===== src/rtl/game_pkg.sv =====
// Shared encodings for the game-flow controller: screen/state codes, winner codes and
// the health width.
package game_pkg;

    typedef enum logic [1:0] {
        SCR_MENU      = 2'd0,
        SCR_COUNTDOWN = 2'd1,
        SCR_FIGHT     = 2'd2,
        SCR_GAMEOVER  = 2'd3
    } state_t;

    localparam logic [1:0] WIN_NONE = 2'd0;
    localparam logic [1:0] WIN_P1   = 2'd1;
    localparam logic [1:0] WIN_P2   = 2'd2;
    localparam logic [1:0] WIN_DRAW = 2'd3;

    localparam int unsigned HEALTH_W = 4;

endpackage


===== src/rtl/tick_gen.sv =====
// Game "second" tick generator: counts clk cycles while enabled, pulses tick on the last
// count of each period and wraps. clear restarts the period.
module tick_gen #(
    parameter int unsigned TICK_CYCLES = 50_000_000
) (
    input  logic clk,
    input  logic reset,
    input  logic enable,
    input  logic clear,
    output logic tick
);
    localparam int unsigned CntW = (TICK_CYCLES > 1) ? $clog2(TICK_CYCLES) : 1;
    localparam logic [CntW-1:0] CntMax = CntW'(TICK_CYCLES - 1);

    logic [CntW-1:0] cnt_q;

    assign tick = enable && (cnt_q == CntMax);

    always_ff @(posedge clk or posedge reset) begin
        if (reset) begin
            cnt_q <= '0;
        end else if (clear) begin
            cnt_q <= '0;
        end else if (enable) begin
            cnt_q <= tick ? '0 : cnt_q + CntW'(1);
        end
    end

endmodule


===== src/rtl/game_flow_ctrl.sv =====
// Top-level game-state controller: menu handshake, start countdown, fight round timer,
// KO/timeout winner decision and key-qualified return to the menu.
module game_flow_ctrl
    import game_pkg::*;
#(
    parameter int unsigned TICK_CYCLES   = 50_000_000,
    parameter int unsigned COUNT_FROM    = 3,
    parameter int unsigned ROUND_SECONDS = 99,
    parameter int unsigned HOLD_CYCLES   = 25_000_000
) (
    input  logic                clk,
    input  logic                reset,
    input  logic                start_game,
    input  logic                sw0_mode_select,
    input  logic                key_pressed,
    input  logic [HEALTH_W-1:0] p1_health,
    input  logic [HEALTH_W-1:0] p2_health,
    output logic [1:0]          screen_sel,
    output logic                menu_reset,
    output logic                two_player,
    output logic                fight_active,
    output logic [1:0]          countdown_value,
    output logic [6:0]          round_time,
    output logic [1:0]          winner
);
    localparam int unsigned HoldW = (HOLD_CYCLES > 0) ? $clog2(HOLD_CYCLES + 1) : 1;
    localparam logic [HoldW-1:0] HoldMax   = HoldW'(HOLD_CYCLES);
    localparam logic [1:0]       CountInit = 2'(COUNT_FROM);
    localparam logic [6:0]       RoundInit = 7'(ROUND_SECONDS);

    state_t           state_q;
    logic [HoldW-1:0] hold_cnt_q;
    logic             prev_key_q;
    logic             tick, tick_en, tick_clr, key_edge, p1_ko, p2_ko;

    assign screen_sel = state_q;
    assign key_edge   = key_pressed & ~prev_key_q;
    assign p1_ko      = (p1_health == '0);
    assign p2_ko      = (p2_health == '0);
    assign tick_en    = (state_q == SCR_COUNTDOWN) || (state_q == SCR_FIGHT);
    // Restart the tick period on entry to COUNTDOWN and to FIGHT.
    assign tick_clr   = ((state_q == SCR_MENU) && start_game) ||
                        ((state_q == SCR_COUNTDOWN) && tick && (countdown_value == 2'd1));

    tick_gen #(
        .TICK_CYCLES (TICK_CYCLES)
    ) u_tick_gen (
        .clk    (clk),
        .reset  (reset),
        .enable (tick_en),
        .clear  (tick_clr),
        .tick   (tick)
    );

    always_ff @(posedge clk or posedge reset) begin
        if (reset) begin
            state_q         <= SCR_MENU;
            menu_reset      <= 1'b0;
            two_player      <= 1'b0;
            fight_active    <= 1'b0;
            countdown_value <= 2'd0;
            round_time      <= RoundInit;
            winner          <= WIN_NONE;
            hold_cnt_q      <= '0;
            prev_key_q      <= 1'b0;
        end else begin
            prev_key_q <= key_pressed;
            menu_reset <= 1'b0;
            unique case (state_q)
                SCR_MENU: begin
                    if (start_game) begin
                        two_player      <= sw0_mode_select;
                        countdown_value <= CountInit;
                        state_q         <= SCR_COUNTDOWN;
                    end
                end
                SCR_COUNTDOWN: begin
                    if (tick) begin
                        if (countdown_value > 2'd1) begin
                            countdown_value <= countdown_value - 2'd1;
                        end else begin
                            countdown_value <= 2'd0;
                            round_time      <= RoundInit;
                            fight_active    <= 1'b1;
                            state_q         <= SCR_FIGHT;
                        end
                    end
                end
                SCR_FIGHT: begin
                    // KO takes priority over a timeout landing in the same cycle.
                    if (p1_ko || p2_ko) begin
                        winner       <= (p1_ko && p2_ko) ? WIN_DRAW : (p1_ko ? WIN_P2 : WIN_P1);
                        fight_active <= 1'b0;
                        hold_cnt_q   <= '0;
                        state_q      <= SCR_GAMEOVER;
                    end else if (tick) begin
                        if (round_time <= 7'd1) begin
                            round_time   <= 7'd0;
                            winner       <= (p1_health > p2_health) ? WIN_P1 :
                                            (p2_health > p1_health) ? WIN_P2 : WIN_DRAW;
                            fight_active <= 1'b0;
                            hold_cnt_q   <= '0;
                            state_q      <= SCR_GAMEOVER;
                        end else begin
                            round_time <= round_time - 7'd1;
                        end
                    end
                end
                SCR_GAMEOVER: begin
                    if (key_edge && (hold_cnt_q == HoldMax)) begin
                        menu_reset <= 1'b1;
                        winner     <= WIN_NONE;
                        round_time <= RoundInit;
                        state_q    <= SCR_MENU;
                    end else if (hold_cnt_q != HoldMax) begin
                        hold_cnt_q <= hold_cnt_q + HoldW'(1);
                    end
                end
                default: state_q <= SCR_MENU;
            endcase
        end
    end

endmodule


===== config.mk =====
export PLATFORM = asap7
export DESIGN_NAME = game_flow_ctrl
export DESIGN_NICKNAME = d
export VERILOG_FILES = /design/src/rtl/game_pkg.sv /design/src/rtl/tick_gen.sv /design/src/rtl/game_flow_ctrl.sv
export SDC_FILE = /design/constraint.sdc
export NUM_CORES = 1
export LEC_CHECK = 0
export ABC_AREA = 1
export BUFFER_PORTS_ARGS = -buffer_cell BUFx2_ASAP7_75t_R
export CAP_MARGIN = 20
export CORE_MARGIN = 2.5
export CORE_UTILIZATION = 55
export CORNER = TC
export CTS_CLUSTER_DIAMETER = 20
export DETAILED_ROUTE_END_ITERATION = 12
export GPL_ROUTABILITY_DRIVEN = 0
export GPL_TIMING_DRIVEN = 0
export PLACE_DENSITY = 0.78
export SETUP_SLACK_MARGIN = 15.0
export SLEW_MARGIN = 10
export SYNTH_ARGS = -nofsm -noshare
export SYNTH_HDL_FRONTEND = slang
export SYNTH_SLANG_ARGS = --single-unit

===== constraint.sdc =====
# times in ps, capacitances in fF
create_clock -name clk -period 300 [get_ports clk]
set_input_delay 15 -clock clk [delete_from_list [all_inputs] [get_ports clk]]
set_output_delay 15 -clock clk [all_outputs]
set_load 3 [all_outputs]

---- Word level (Yosys, flattened, before mapping) ----
Index checks and enable logic that the tools add are counted.
cells by class
  add/sub/neg operators ................... 4
  $lt $le $gt $ge ......................... 4
  equality and inequality tests ........... 17
  muxes and demuxes ....................... 44
  bitwise operators ....................... 2
  reductions and logical operators ........ 24
operators by type and width
  kind                     count
  $mux W25                 5
  $mux W26                 3
  $pmux W25 S2             1
  $mux W7                  6
  $mux W2                  16
  $add A26 B1 Y26 const B  1
  $eq A26 B26 Y1 const B   1
  $add A25 B1 Y25 const B  1
  $eq A25 B25 Y1 const B   1
  $ne A25 B25 Y1 const B   1
  $pmux W7 S3              1
  $ne A2 B2 Y1 const B     8
  $reduce_and A6 Y1        2
  $reduce_and A5 Y1        2
  $gt A4 B4 Y1             2
  $logic_not A4 Y1         2
  $mux W1                  8
  $pmux W2 S2              2
  $pmux W2 S4              1
  $reduce_bool A2 Y1       4
  $le A7 B1 Y1 const B     1
  $sub A7 B1 Y7 const B    1
  $logic_and A1 B1 Y1      6
  $eq A2 B1 Y1 const B     2
  14 further kinds         17
word-level totals
  register bits after elaboration ......... 68
  logic and storage cells ................. 105

---- Longest topological paths before layout ----
Gate-level depths: netlist of run 1.
  depth after elaboration ................. 7
  mapped depth ............................ 12

---- Modules after synthesis ----
A second synthesis of run 1 with hierarchy kept.
unflattened totals
  cells, all modules ...................... 632
  area, all modules ....................... 79.957 sq um
by module, submodules not included
  module          instances  cells an instance  area an instance (sq um)  seq. area each (sq um)
  game_flow_ctrl  1          402                51.059                    15.921
  tick_gen        1          230                28.898                    9.856

---- Worst setup path before layout of run 1 ----
Ideal clock, no wire load.
  path kind ............................... register to register
  start point ............................. reg state_q[1] (netlist: screen_sel[1])
  end point ............................... reg hold_cnt_q[1]
  arrival time ............................ 302.6 ps
  data required time ...................... 271.6 ps
  path slack .............................. -31.0 ps
  stages on the path, launching flop included .. 11
  buffers on the path ..................... 1
  clock period less this slack ............ 331.0 ps
  cells stage by stage .................... DFFASRHQNx1 INVx2 NAND2x1 NOR2x1 OAI21x1 INVx2 NOR2x2 NAND2x2 INVx3 BUFx6f OAI21x1
between the ends
  word-level cells in the longest chain between the ends .. 5
  elaborated cells on any way between the ends .. 12
  those cells by class .................... eq/ne: 7; mux: 1; reduce/logical: 4
RTL lines
  what                                          RTL line                                    text
  start: declaration                            game_flow_ctrl.sv:31                        state_t state_q;
  start signal: assignment                      game_flow_ctrl.sv:57                        state_q <= SCR_MENU;
  start signal: assignment                      game_flow_ctrl.sv:74                        state_q <= SCR_COUNTDOWN;
  start signal: assignment                      game_flow_ctrl.sv:85                        state_q <= SCR_FIGHT;
  $eq A2 B1 Y1 or $eq A2 B2 Y1 (tied branches)  game_flow_ctrl.sv:40, game_flow_ctrl.sv:69
  $logic_or A1 B1 Y1                            game_flow_ctrl.sv:40                        assign tick_en = (state_q == SCR_COUNTDOWN) || (state_q == SCR_FIGHT);
  $logic_and A1 B1 Y1                           tick_gen.sv:17                              assign tick = enable && (cnt_q == CntMax);
  $ne A3 B2 Y1 (no line)                        n/a
  $reduce_and A5 Y1 (no line)                   n/a
  end signal: assignment                        game_flow_ctrl.sv:116                       hold_cnt_q <= hold_cnt_q + HoldW'(1);
  end: declaration                              game_flow_ctrl.sv:32                        logic [HoldW-1:0] hold_cnt_q;
Parallel ways exist; a longest one is shown, timed or not.
A chain may end at the register's enable or synchronous reset.

---- Worst setup path in the final report of run 1 ----
  start point ............................. reg state_q[1] (netlist: screen_sel[1])
  end point ............................... reg hold_cnt_q[5]
The elaborated chain is that of the path after synthesis.

==> impl_metrics.yaml, run 1 <==
clocking:
  htreeDepth: 3
  cts_inserted_buffers: 9
  path_clk_slew_ps: 24
  cts.sinks: 68
  clk_latency_ps: 64
  cts_tree: "built"
  cts_root_buf: "BUFx4"
  clk_path_buf_depth: 2
layout:
  finalNetCount: 814
  fin_area_sq_um: 97.26
  final_common_cell: "NAND2x1"
  area_growth_pct: 26.03
  diodes: 0
  fin_util: 0.7116
  final_cells: 892
  final_cell_mix: "NAND2x1, INVx1, OAI21x1, DFFASRHQNx1, TIEHIx1"
  layout-drive-gt1-share: 0.3189
  fill_cells: 668
worst_setup_path:
  cpLargestDelayFamily: "buffers and inverters"
  worstSetupPathDepth: 11
  worst-r2r-cell-count: 11
  r2r-end: "hold_cnt_q[5]"
  crit_path_start: "screen_sel[1]"
  worstSetupPathType: "reg -> reg"
  ff2ff_setup_slack_ps: -6
  r2r-start: "screen_sel[1]"
  path_max_fanout: 5
  slowest_stage: "DFFASRHQNx1"
  cpPeakStageDelay_ps: 75
  critPathCapture: "hold_cnt_q[5]"
  path_buf_inv: 4
  crit_path_end_kind: "flop"
  path_cells: "BUFx3 > XNOR2x1 > NOR2x2 > NAND2x2 > OAI21x1 > INVx2 > NOR2x2 > NAND2x2 > BUFx6f > BUFx6f > AO21x1"
  worstPathArrival_ps: 352
  crit_required_ps: 347
  worstSetupStartpointType: "flop"
floorplanning:
  die_w_um: 16.85
  io_pins: 29
  initial_core_util: 0.5646
  core_sq_um: 136.7
  die_area_sq_um: 283.8
  die_h_um: 16.85
  rows: 43
placed_design:
  portBuffers: 28
  dpl_worst_slack_ps: -54.66
  place_hpwl_mm: 1.117
  dp.cells: 795
  dpl_cell_area_sq_um: 85.63
timing:
  hold_viol: 0
  setup_viol: 18
  tightest_slew_ps: 106.5
  min_period_ps: 305.6
  period_share: 1.019
  worst_clock_skew_ps: 4.226
  rsz0062_at_grt: "yes"
  relSlewSlack: 0.6673
  slew_violations: 0
  tns_ps: -58.39
  clock.fmax_ghz: 3.272
  layout_setup_ws_ps: -5.583
  holdWs_ps: 6.907
worst_hold_path:
  hold_path_class: "in -> async"
global_routing:
  overflow: 0
  grt_pass1_vias: 5349
  grt_start_max_net_pins: 29
  grt_pass1_wl_mm: 2.556
  grt.total_usage: 0.06797
routing:
  firstDrtPassIters: 4
  wl_per_cell_um: 1.758
  via_per_inst: 6.499
  vias: 5797
  route.detailed.drc: 0
  drt_iter0_markers: 97
  drt_wl_total_mm: 1.568
  ant_nets: 0
synthesis:
  synth_cell_types: 33
  synth-seq-cells: 68
  synthSimpleGateAreaFrac: 0.3342
  yosysTopAreaCell: "DFFASRHQNx1"
  synth_compound_area_frac: 0.2112
  ys_top_cells_by_area: "DFFASRHQNx1, OAI21x1, NAND2x1"
  syn_area_sq_um: 77.17
  synth_xor_area_frac: 0.04591
  synth_comb_area_leader: "simple AND/OR/NAND/NOR gates"
  yosys.area.top_type_share: 0.3340
  avgSynthCellArea_sq_um: 0.1261
  yosysSeqAreaShare: 0.3340
  yosysWarnings: 1
  syn_inst: 612
  synthAdderAreaFrac: 0.003401
flow_run:
  maxCapViolCount: 0
power_and_ir_drop:
  p_total_mw: 1.564
  vdd_drop_max_mv: 5.316
  p_leak_nw: 78.91
  p_per_area_mw_per_mm2: 16090
run_status:
  violations: "setup timing"
  status: "finished with violations"
==> sequential cells by signal, summed over array words and instances (netlist names), 2 cells and up <==
name and flops:
countdown_value 2, round_time 7, u_tick_gen.cnt_q 26, screen_sel 2
hold_cnt_q 25, winner 2
==> metal layers <==
layer	vias to the layer above	share of wire	wire length, um	global-route usage
M1	2260	-	-	-
M2	3210	0.36	557	0.1460
M3	298	0.52	814	0.1439
M4	29	0.11	175	0.02394
M5	0	0.013	21	0.01411
M6	0	0	0	0
M7	-	0	0	0
==> logic make-up (layout without fill, tap and decap cells) <==
logic type	Yosys count	after routing
other	1	68
DFF	68	68
and+or+nand+nor	267	267
buffers and inverters	104	231
xor gates and xnor gates	22	22
adders and majority gates	2	2
AOI/OAI and AO/OA	148	148
==> worst min-delay path by stage <==
stage                      endpoint  depth (start not counted)
2_1_floorplan            prev_key_q                          0
5_1_grt        u_tick_gen.cnt_q[22]                          4
3_5_place_dp             prev_key_q                          1
3_3_place_gp             prev_key_q                          1
6_report       u_tick_gen.cnt_q[22]                          4
4_1_cts                  two_player                          4
==> synth_stat cells <==
library cell,number
NAND2x1,92
INVx1,82
NOR2x1,78
OAI21x1,77
DFFASRHQNx1,68
AO21x1,32
AND2x2,26
AND3x1,21
AOI21x1,21
NAND3x1,21
XOR2x2,16
OA21x2,11
BUFx3,7
OR3x1,7
BUFx2,5
INVx2,5
NAND2x2,5
NOR3x1,5
XNOR2x2,5
AND4x1,4
OR2x2,4
BUFx6f,3
NOR2x2,3
OAI22x1,3
MAJx2,2
OA211x2,2
AO221x1,1
AO22x1,1
INVx3,1
INVx4,1
OR4x1,1
TIEHIx1,1
XNOR2x1,1
==> final cells by class <==
class / count / area [sq um] / area share
repair buffers: 111 / 10.25 / 0.1054
well taps: 86 / 2.508 / 0.02578
flip-flops and latches: 68 / 25.78 / 0.2650
inverters: 89 / 4.184 / 0.04302
clock buffers: 11 / 1.268 / 0.01304
plain buffers: 15 / 1.939 / 0.01994
multi-input cells: 439 / 47.94 / 0.4929
tie cells: 68 / 2.974 / 0.03058
clock inverters: 5 / 0.4228 / 0.004347
==> tightest hold or removal path, stage by stage <==
cell,delay [ps]
BUFx2,16
BUFx2,18
BUFx2,18
INVx2,41
==> power breakdown <==
part	switching, mW	internal [mW]
clock network	0.105	0.0839
logic	0.607	0.436
registers	0.0554	0.278
total	0.767	0.797
==> what timing repair did <==
item                       4_1_cts  5_1_grt
setup endpoints to repair       65       64
hold endpoints to repair        23        1
setup buffers                   53       16
pin swaps                       42       19
gates resized for setup         37       15
gates cloned                     1        1
hold buffers                    10        1
No activity file was read; power rests on OpenSTA's default activity.
==> run 2: changes to the inputs <==
--- a/config.mk
+++ b/config.mk
@@ -7,7 +7,7 @@
 export LEC_CHECK = 0
 export ABC_AREA = 1
 export BUFFER_PORTS_ARGS = -buffer_cell BUFx2_ASAP7_75t_R
-export CAP_MARGIN = 20
+export CAP_MARGIN = 40
 export CORE_MARGIN = 2.5
 export CORE_UTILIZATION = 55
 export CORNER = TC
@@ -16,6 +16,7 @@
 export GPL_ROUTABILITY_DRIVEN = 0
 export GPL_TIMING_DRIVEN = 0
 export PLACE_DENSITY = 0.78
+export RECOVER_POWER = 50
 export SETUP_SLACK_MARGIN = 15.0
 export SLEW_MARGIN = 10
 export SYNTH_ARGS = -nofsm -noshare
==> impl_metrics.yaml, run 2 (synthesized netlist as in run 1, its figures left out) <==
layout:
  final_cell_mix: "NAND2x1, INVx1, OAI21x1, DFFASRHQNx1, TIEHIx1"
  layout-drive-gt1-share: 0.3176
  fin_area_sq_um: 96.81
  diodes: 0
  final_common_cell: "NAND2x1"
  fin_util: 0.7083
  finalNetCount: 814
  area_growth_pct: 25.45
  reg_top3: "u_tick_gen.cnt_q x26, hold_cnt_q x25, round_time x7"
  largest_reg_flops: 26
  top_register: "u_tick_gen.cnt_q"
  fill_cells: 670
  final_cells: 892
power_and_ir_drop:
  p_leak_nw: 78.10
  p_total_mw: 1.562
  vdd_drop_max_mv: 5.319
  p_per_area_mw_per_mm2: 16130
timing:
  period_share: 1.017
  tightest_slew_ps: 176.4
  hold_viol: 0
  setup_viol: 17
  relSlewSlack: 0.4487
  slew_violations: 0
  rsz0062_at_grt: "yes"
  holdWs_ps: 7.299
  tns_ps: -54.77
  clock.fmax_ghz: 3.279
  worst_clock_skew_ps: 4.383
  layout_setup_ws_ps: -4.992
  min_period_ps: 305.0
worst_setup_path:
  cpLargestDelayFamily: "buffers and inverters"
  crit_path_end_kind: "flop"
  slowest_stage: "DFFASRHQNx1"
  worstSetupStartpointType: "flop"
  ff2ff_setup_slack_ps: -5
  path_cells: "BUFx3 > XNOR2x1 > NOR2x2 > NAND2x2 > OAI21x1 > INVx2 > NOR2x2 > NAND2x2 > BUFx6f > BUFx6f > AO21x1"
  cpPeakStageDelay_ps: 75
  worstSetupPathType: "reg -> reg"
  path_buf_inv: 4
  crit_required_ps: 347
  r2r-end: "hold_cnt_q[5]"
  worstPathArrival_ps: 352
  worst-r2r-cell-count: 11
  path_max_fanout: 5
  r2r-start: "screen_sel[1]"
global_routing:
  overflow: 0
  grt_use_m2: 0.1460
  grt_start_max_net_pins: 29
  grt_most_used_layer: "M2"
  grt.total_usage: 0.06797
  grtUsagem4: 0.02394
  grt_pass1_wl_mm: 2.556
  m3_usage: 0.1439
  grt_pass1_vias: 5349
flow_run:
  maxCapViolCount: 0
routing:
  route.detailed.drc: 0
  drt_wl_total_mm: 1.560
  vias: 5752
  wl_per_cell_um: 1.749
  ant_nets: 0
  drt_iter0_markers: 86
  via_per_inst: 6.448
  firstDrtPassIters: 4
placed_design:
  place_hpwl_mm: 1.117
  dpl_cell_area_sq_um: 85.63
  portBuffers: 28
  dp.cells: 795
  dpl_worst_slack_ps: -54.66
clocking:
  cts_inserted_buffers: 9
  cts.sinks: 68
  htreeDepth: 3
  cts_root_buf: "BUFx4"
  path_clk_slew_ps: 25
  clk_path_buf_depth: 2
  cts_tree: "built"
  clk_latency_ps: 64
floorplanning:
  core_sq_um: 136.7
  initial_core_util: 0.5646
  io_pins: 29
  die_w_um: 16.85
  die_h_um: 16.85
  die_area_sq_um: 283.8
  rows: 43
worst_hold_path:
  worstHoldStart: "p2_health[0]"
  min_to: "winner[0]"
  hold_path_class: "in -> reg"
  worst_hold_path.num_cells: 5
run_status:
  status: "finished with violations"
  violations: "setup timing"
[run 2: where the power goes]
part	switching (mW)	leakage, nW	internal [mW]	total, mW
clock	0.105	2.04	0.0839	0.188
combinational	0.606	65.8	0.434	1.04
sequential	0.0553	10.2	0.278	0.333
[run 2: final cells by class]
class | instances | area (sq um) | share of cell area
well taps | 86 | 2.508 | 0.02590
clock inverters | 5 | 0.4228 | 0.004367
tie cells | 68 | 2.974 | 0.03072
clock buffers | 11 | 1.268 | 0.01310
plain buffers | 15 | 1.939 | 0.02003
repair buffers | 111 | 9.812 | 0.1014
multi-input cells | 439 | 47.94 | 0.4952
flip-flops and latches | 68 | 25.78 | 0.2663
inverters | 89 | 4.170 | 0.04307
[run 2: worst max-delay path by stage]
| stage | from | endpoint | slack [ps] | cells past startpoint |
|---|---|---|---|---|
| detailed placement | u_tick_gen.cnt_q[0] | hold_cnt_q[9] | -55 | 11 |
| global route | screen_sel[1] | hold_cnt_q[5] | -14 | 11 |
| floorplan | screen_sel[1] | hold_cnt_q[1] | -26 | 10 |
| CTS | screen_sel[1] | hold_cnt_q[8] | -2 | 11 |
| finish | screen_sel[1] | hold_cnt_q[5] | -5 | 11 |
| global placement | reset | round_time[6] | -74 | 2 |
[run 2: layer usage]
metal  wire length (um)  part of all wire
M7                    0                 0
M6                    0                 0
M5                   20             0.013
M4                  176              0.11
M3                  813              0.52
M2                  550              0.35
[run 2: worst reg2reg max path, stage delays in order, from the launching register on]
cell,delay [ps]
DFFASRHQNx1,75
BUFx3,29
XNOR2x1,24
NOR2x2,18
NAND2x2,17
OAI21x1,16
INVx2,13
NOR2x2,17
NAND2x2,22
BUFx6f,22
BUFx6f,18
AO21x1,19
[run 2: timing repair]
item                       CTS  global route
setup endpoints to repair   65            64
setup buffers               53            16
gates cloned                 1             1
hold buffers                10             1
hold endpoints to repair    23             1
gates resized for setup     37            15
pin swaps                   42            19
==> run 3: changes to the inputs <==
--- a/config.mk
+++ b/config.mk
@@ -14,7 +14,7 @@
 export CTS_CLUSTER_DIAMETER = 20
 export DETAILED_ROUTE_END_ITERATION = 12
 export GPL_ROUTABILITY_DRIVEN = 0
-export GPL_TIMING_DRIVEN = 0
+export GPL_TIMING_DRIVEN = 1
 export PLACE_DENSITY = 0.78
 export RECOVER_POWER = 50
 export SETUP_SLACK_MARGIN = 15.0
==> constraint.sdc (replaced) <==
# times in ps, capacitances in fF
create_clock -name clk -period 252 [get_ports clk]
set_input_delay 12.6 -clock clk [delete_from_list [all_inputs] [get_ports clk]]
set_output_delay 12.6 -clock clk [all_outputs]
set_load 3 [all_outputs]
==> impl_metrics.yaml, run 3 (synthesized netlist as in run 1, its figures left out) <==
floorplanning:
  rows: 43
  die_w_um: 16.85
  die_area_sq_um: 283.8
  initial_core_util: 0.5646
  io_pins: 29
  core_sq_um: 136.7
  die_h_um: 16.85
timing:
  layout_setup_ws_ps: -39.50
  relSlewSlack: 0.4762
  clock.fmax_ghz: 3.431
  hold_viol: 0
  rsz0062_at_grt: "yes"
  setup_viol: 65
  worst_clock_skew_ps: 4.182
  min_period_ps: 291.5
  tightest_slew_ps: 167.6
  period_share: 1.157
  slew_violations: 0
worst_setup_path:
  worst-r2r-cell-count: 10
  r2r-end: "u_tick_gen.cnt_q[2]"
  path_max_fanout: 6
  r2r-start: "u_tick_gen.cnt_q[21]"
  ff2ff_setup_slack_ps: -39
  crit_path_end_kind: "flop"
  crit_required_ps: 300
  worstSetupPathType: "reg -> reg"
  worstSetupStartpointType: "flop"
  worstPathArrival_ps: 339
clocking:
  clk_latency_ps: 65
  path_clk_slew_ps: 23
  clk_path_buf_depth: 2
  cts_root_buf: "BUFx4"
  cts_inserted_buffers: 9
  htreeDepth: 3
  cts.sinks: 68
  cts_tree: "built"
layout:
  diodes: 0
  final_common_cell: "BUFx3"
  final_cell_mix: "BUFx3, NAND2x1, OAI21x1, INVx1"
  fin_area_sq_um: 104.0
  fin_util: 0.7606
  largest_reg_flops: 26
  layout-drive-gt1-share: 0.3792
  top_register: "u_tick_gen.cnt_q"
  area_growth_pct: 34.71
  finalNetCount: 903
  reg_top3: "u_tick_gen.cnt_q x26, hold_cnt_q x25, round_time x7"
global_routing:
  grt_pass1_wl_mm: 2.806
  grt_pass1_vias: 6055
  grt_start_max_net_pins: 37
  overflow: 0
  grt.total_usage: 0.07454
routing:
  ant_nets: 0
  wl_m2_um: 548
  m4WireLength_um: 163
  drt_iter0_markers: 119
  vias: 6169
  wl_per_cell_um: 1.689
  via_per_inst: 6.295
  drt_wl_total_mm: 1.655
  route.detailed.drc: 0
  wl_m3_um: 913
  firstDrtPassIters: 4
power_and_ir_drop:
  p_per_area_mw_per_mm2: 18560
  seq_power_share: 0.198
  swShare: 0.4699
  internal_power_mw: 1.023
  switching_power_mw: 0.9067
  comb_power_share: 0.679
  vdd_drop_max_mv: 7.003
  p_leak_nw: 94.31
  p_clk_frac: 0.123
placed_design:
  place_hpwl_mm: 1.288
  dpl_cell_area_sq_um: 98.24
  portBuffers: 28
worst_hold_path:
  hold_path_class: "in -> reg"
  worstHoldStart: "start_game"
  worst_hold_path.num_cells: 5
  min_to: "screen_sel[0]"
flow_run:
  maxCapViolCount: 0
run_status:
  status: "finished with violations"
  violations: "setup timing"
==> run 3: changes by cell type in the layout (fill, tap and decap cells not counted), moves of 2 or more <==
cell and change:
BUFx8 -2, NAND2x1 +4, NAND2x2 -4, NAND3x2 -3, BUFx2 -3, INVx2 +5
BUFx10 +3, INVx1 -3, BUFx3 +92, INVx3 -5, NAND3x1 +3
==> run 3: worst max-delay path by stage <==
stage / startpoint / endpoint / slack [ps] / cells past startpoint
final: u_tick_gen.cnt_q[21] / u_tick_gen.cnt_q[2] / -39 / 10
after global routing: u_tick_gen.cnt_q[21] / u_tick_gen.cnt_q[2] / -50 / 10
after CTS: u_tick_gen.cnt_q[22] / u_tick_gen.cnt_q[2] / -31 / 10
after detailed placement: screen_sel[1] / hold_cnt_q[19] / -49 / 10
after global placement: u_tick_gen.cnt_q[21] / hold_cnt_q[21] / -41 / 10
after floorplan: screen_sel[1] / hold_cnt_q[1] / -74 / 10
==> run 3: final cells by class <==
type / count / area [sq um]
clock buffers: 13 / 1.604
multi-input cells: 439 / 47.20
clock inverters: 2 / 0.1750
fillers: 618 / 32.72
well taps: 86 / 2.508
flip-flops and latches: 68 / 25.78
inverters: 89 / 4.214
tie cells: 68 / 2.974
repair buffers: 215 / 19.51
==> run 3: stage by stage <==
| step | total power, mW | TNS [ps] | std cells | hold slack [ps] | setup slack (ps) |
|---|---|---|---|---|---|
| after global routing | 2.003 | -2441 | 980 | 4.016 | -50.04 |
| final | 1.930 | -1773 | 980 | 7.038 | -39.50 |
| after global placement | 1.575 | -2149 | 933 | 19.05 | -40.60 |
| after floorplan | 1.209 | -3491 | 679 | 2.224 | -73.59 |
| after detailed placement | 1.595 | -2421 | 933 | 19.27 | -49.21 |
| after CTS | 1.908 | -1577 | 977 | 4.139 | -30.84 |
==> run 3: repair_timing <==
item / CTS / global route
pin swaps: 39 / 20
hold buffers: 12 / 0
endpoints found under the hold margin: 11 / 0
setup buffers: 15 / 3
endpoints found under the setup margin: 68 / 68
gates resized for setup: 25 / 11
gates cloned: 2 / 0
==> run 3: metal layers <==
layer / global-route usage / vias up / share of wire
M7: 0 / - / 0
M6: 0 / 0 / 0
M5: 0.01810 / 0 / 0.019
M4: 0.02214 / 38 / 0.098
M3: 0.1670 / 326 / 0.55
M2: 0.1507 / 3363 / 0.33
M1: - / 2442 / -
==> run 3: power by group through the flow <==
| stage | Combinational (mW) | Sequential (mW) | Clock [mW] |
|---|---|---|---|
| final | 1.31 | 0.382 | 0.238 |
| after global routing | 1.36 | 0.387 | 0.251 |
| after CTS | 1.29 | 0.383 | 0.240 |
| after detailed placement | 1.20 | 0.395 | 0 |
| after global placement | 1.18 | 0.393 | 0 |
| after floorplan | 0.796 | 0.412 | 0 |
==> run 3: critical path, stage by stage, from the launching register on <==
cell and delay (ps):
DFFASRHQNx1 64, NOR2x1 20, NAND2x1 24, NOR2x1 17
NAND2x1 22, BUFx3 25, NOR2x2 13, BUFx6f 20
NOR2x2 19, OA21x2 27, OA21x2 20
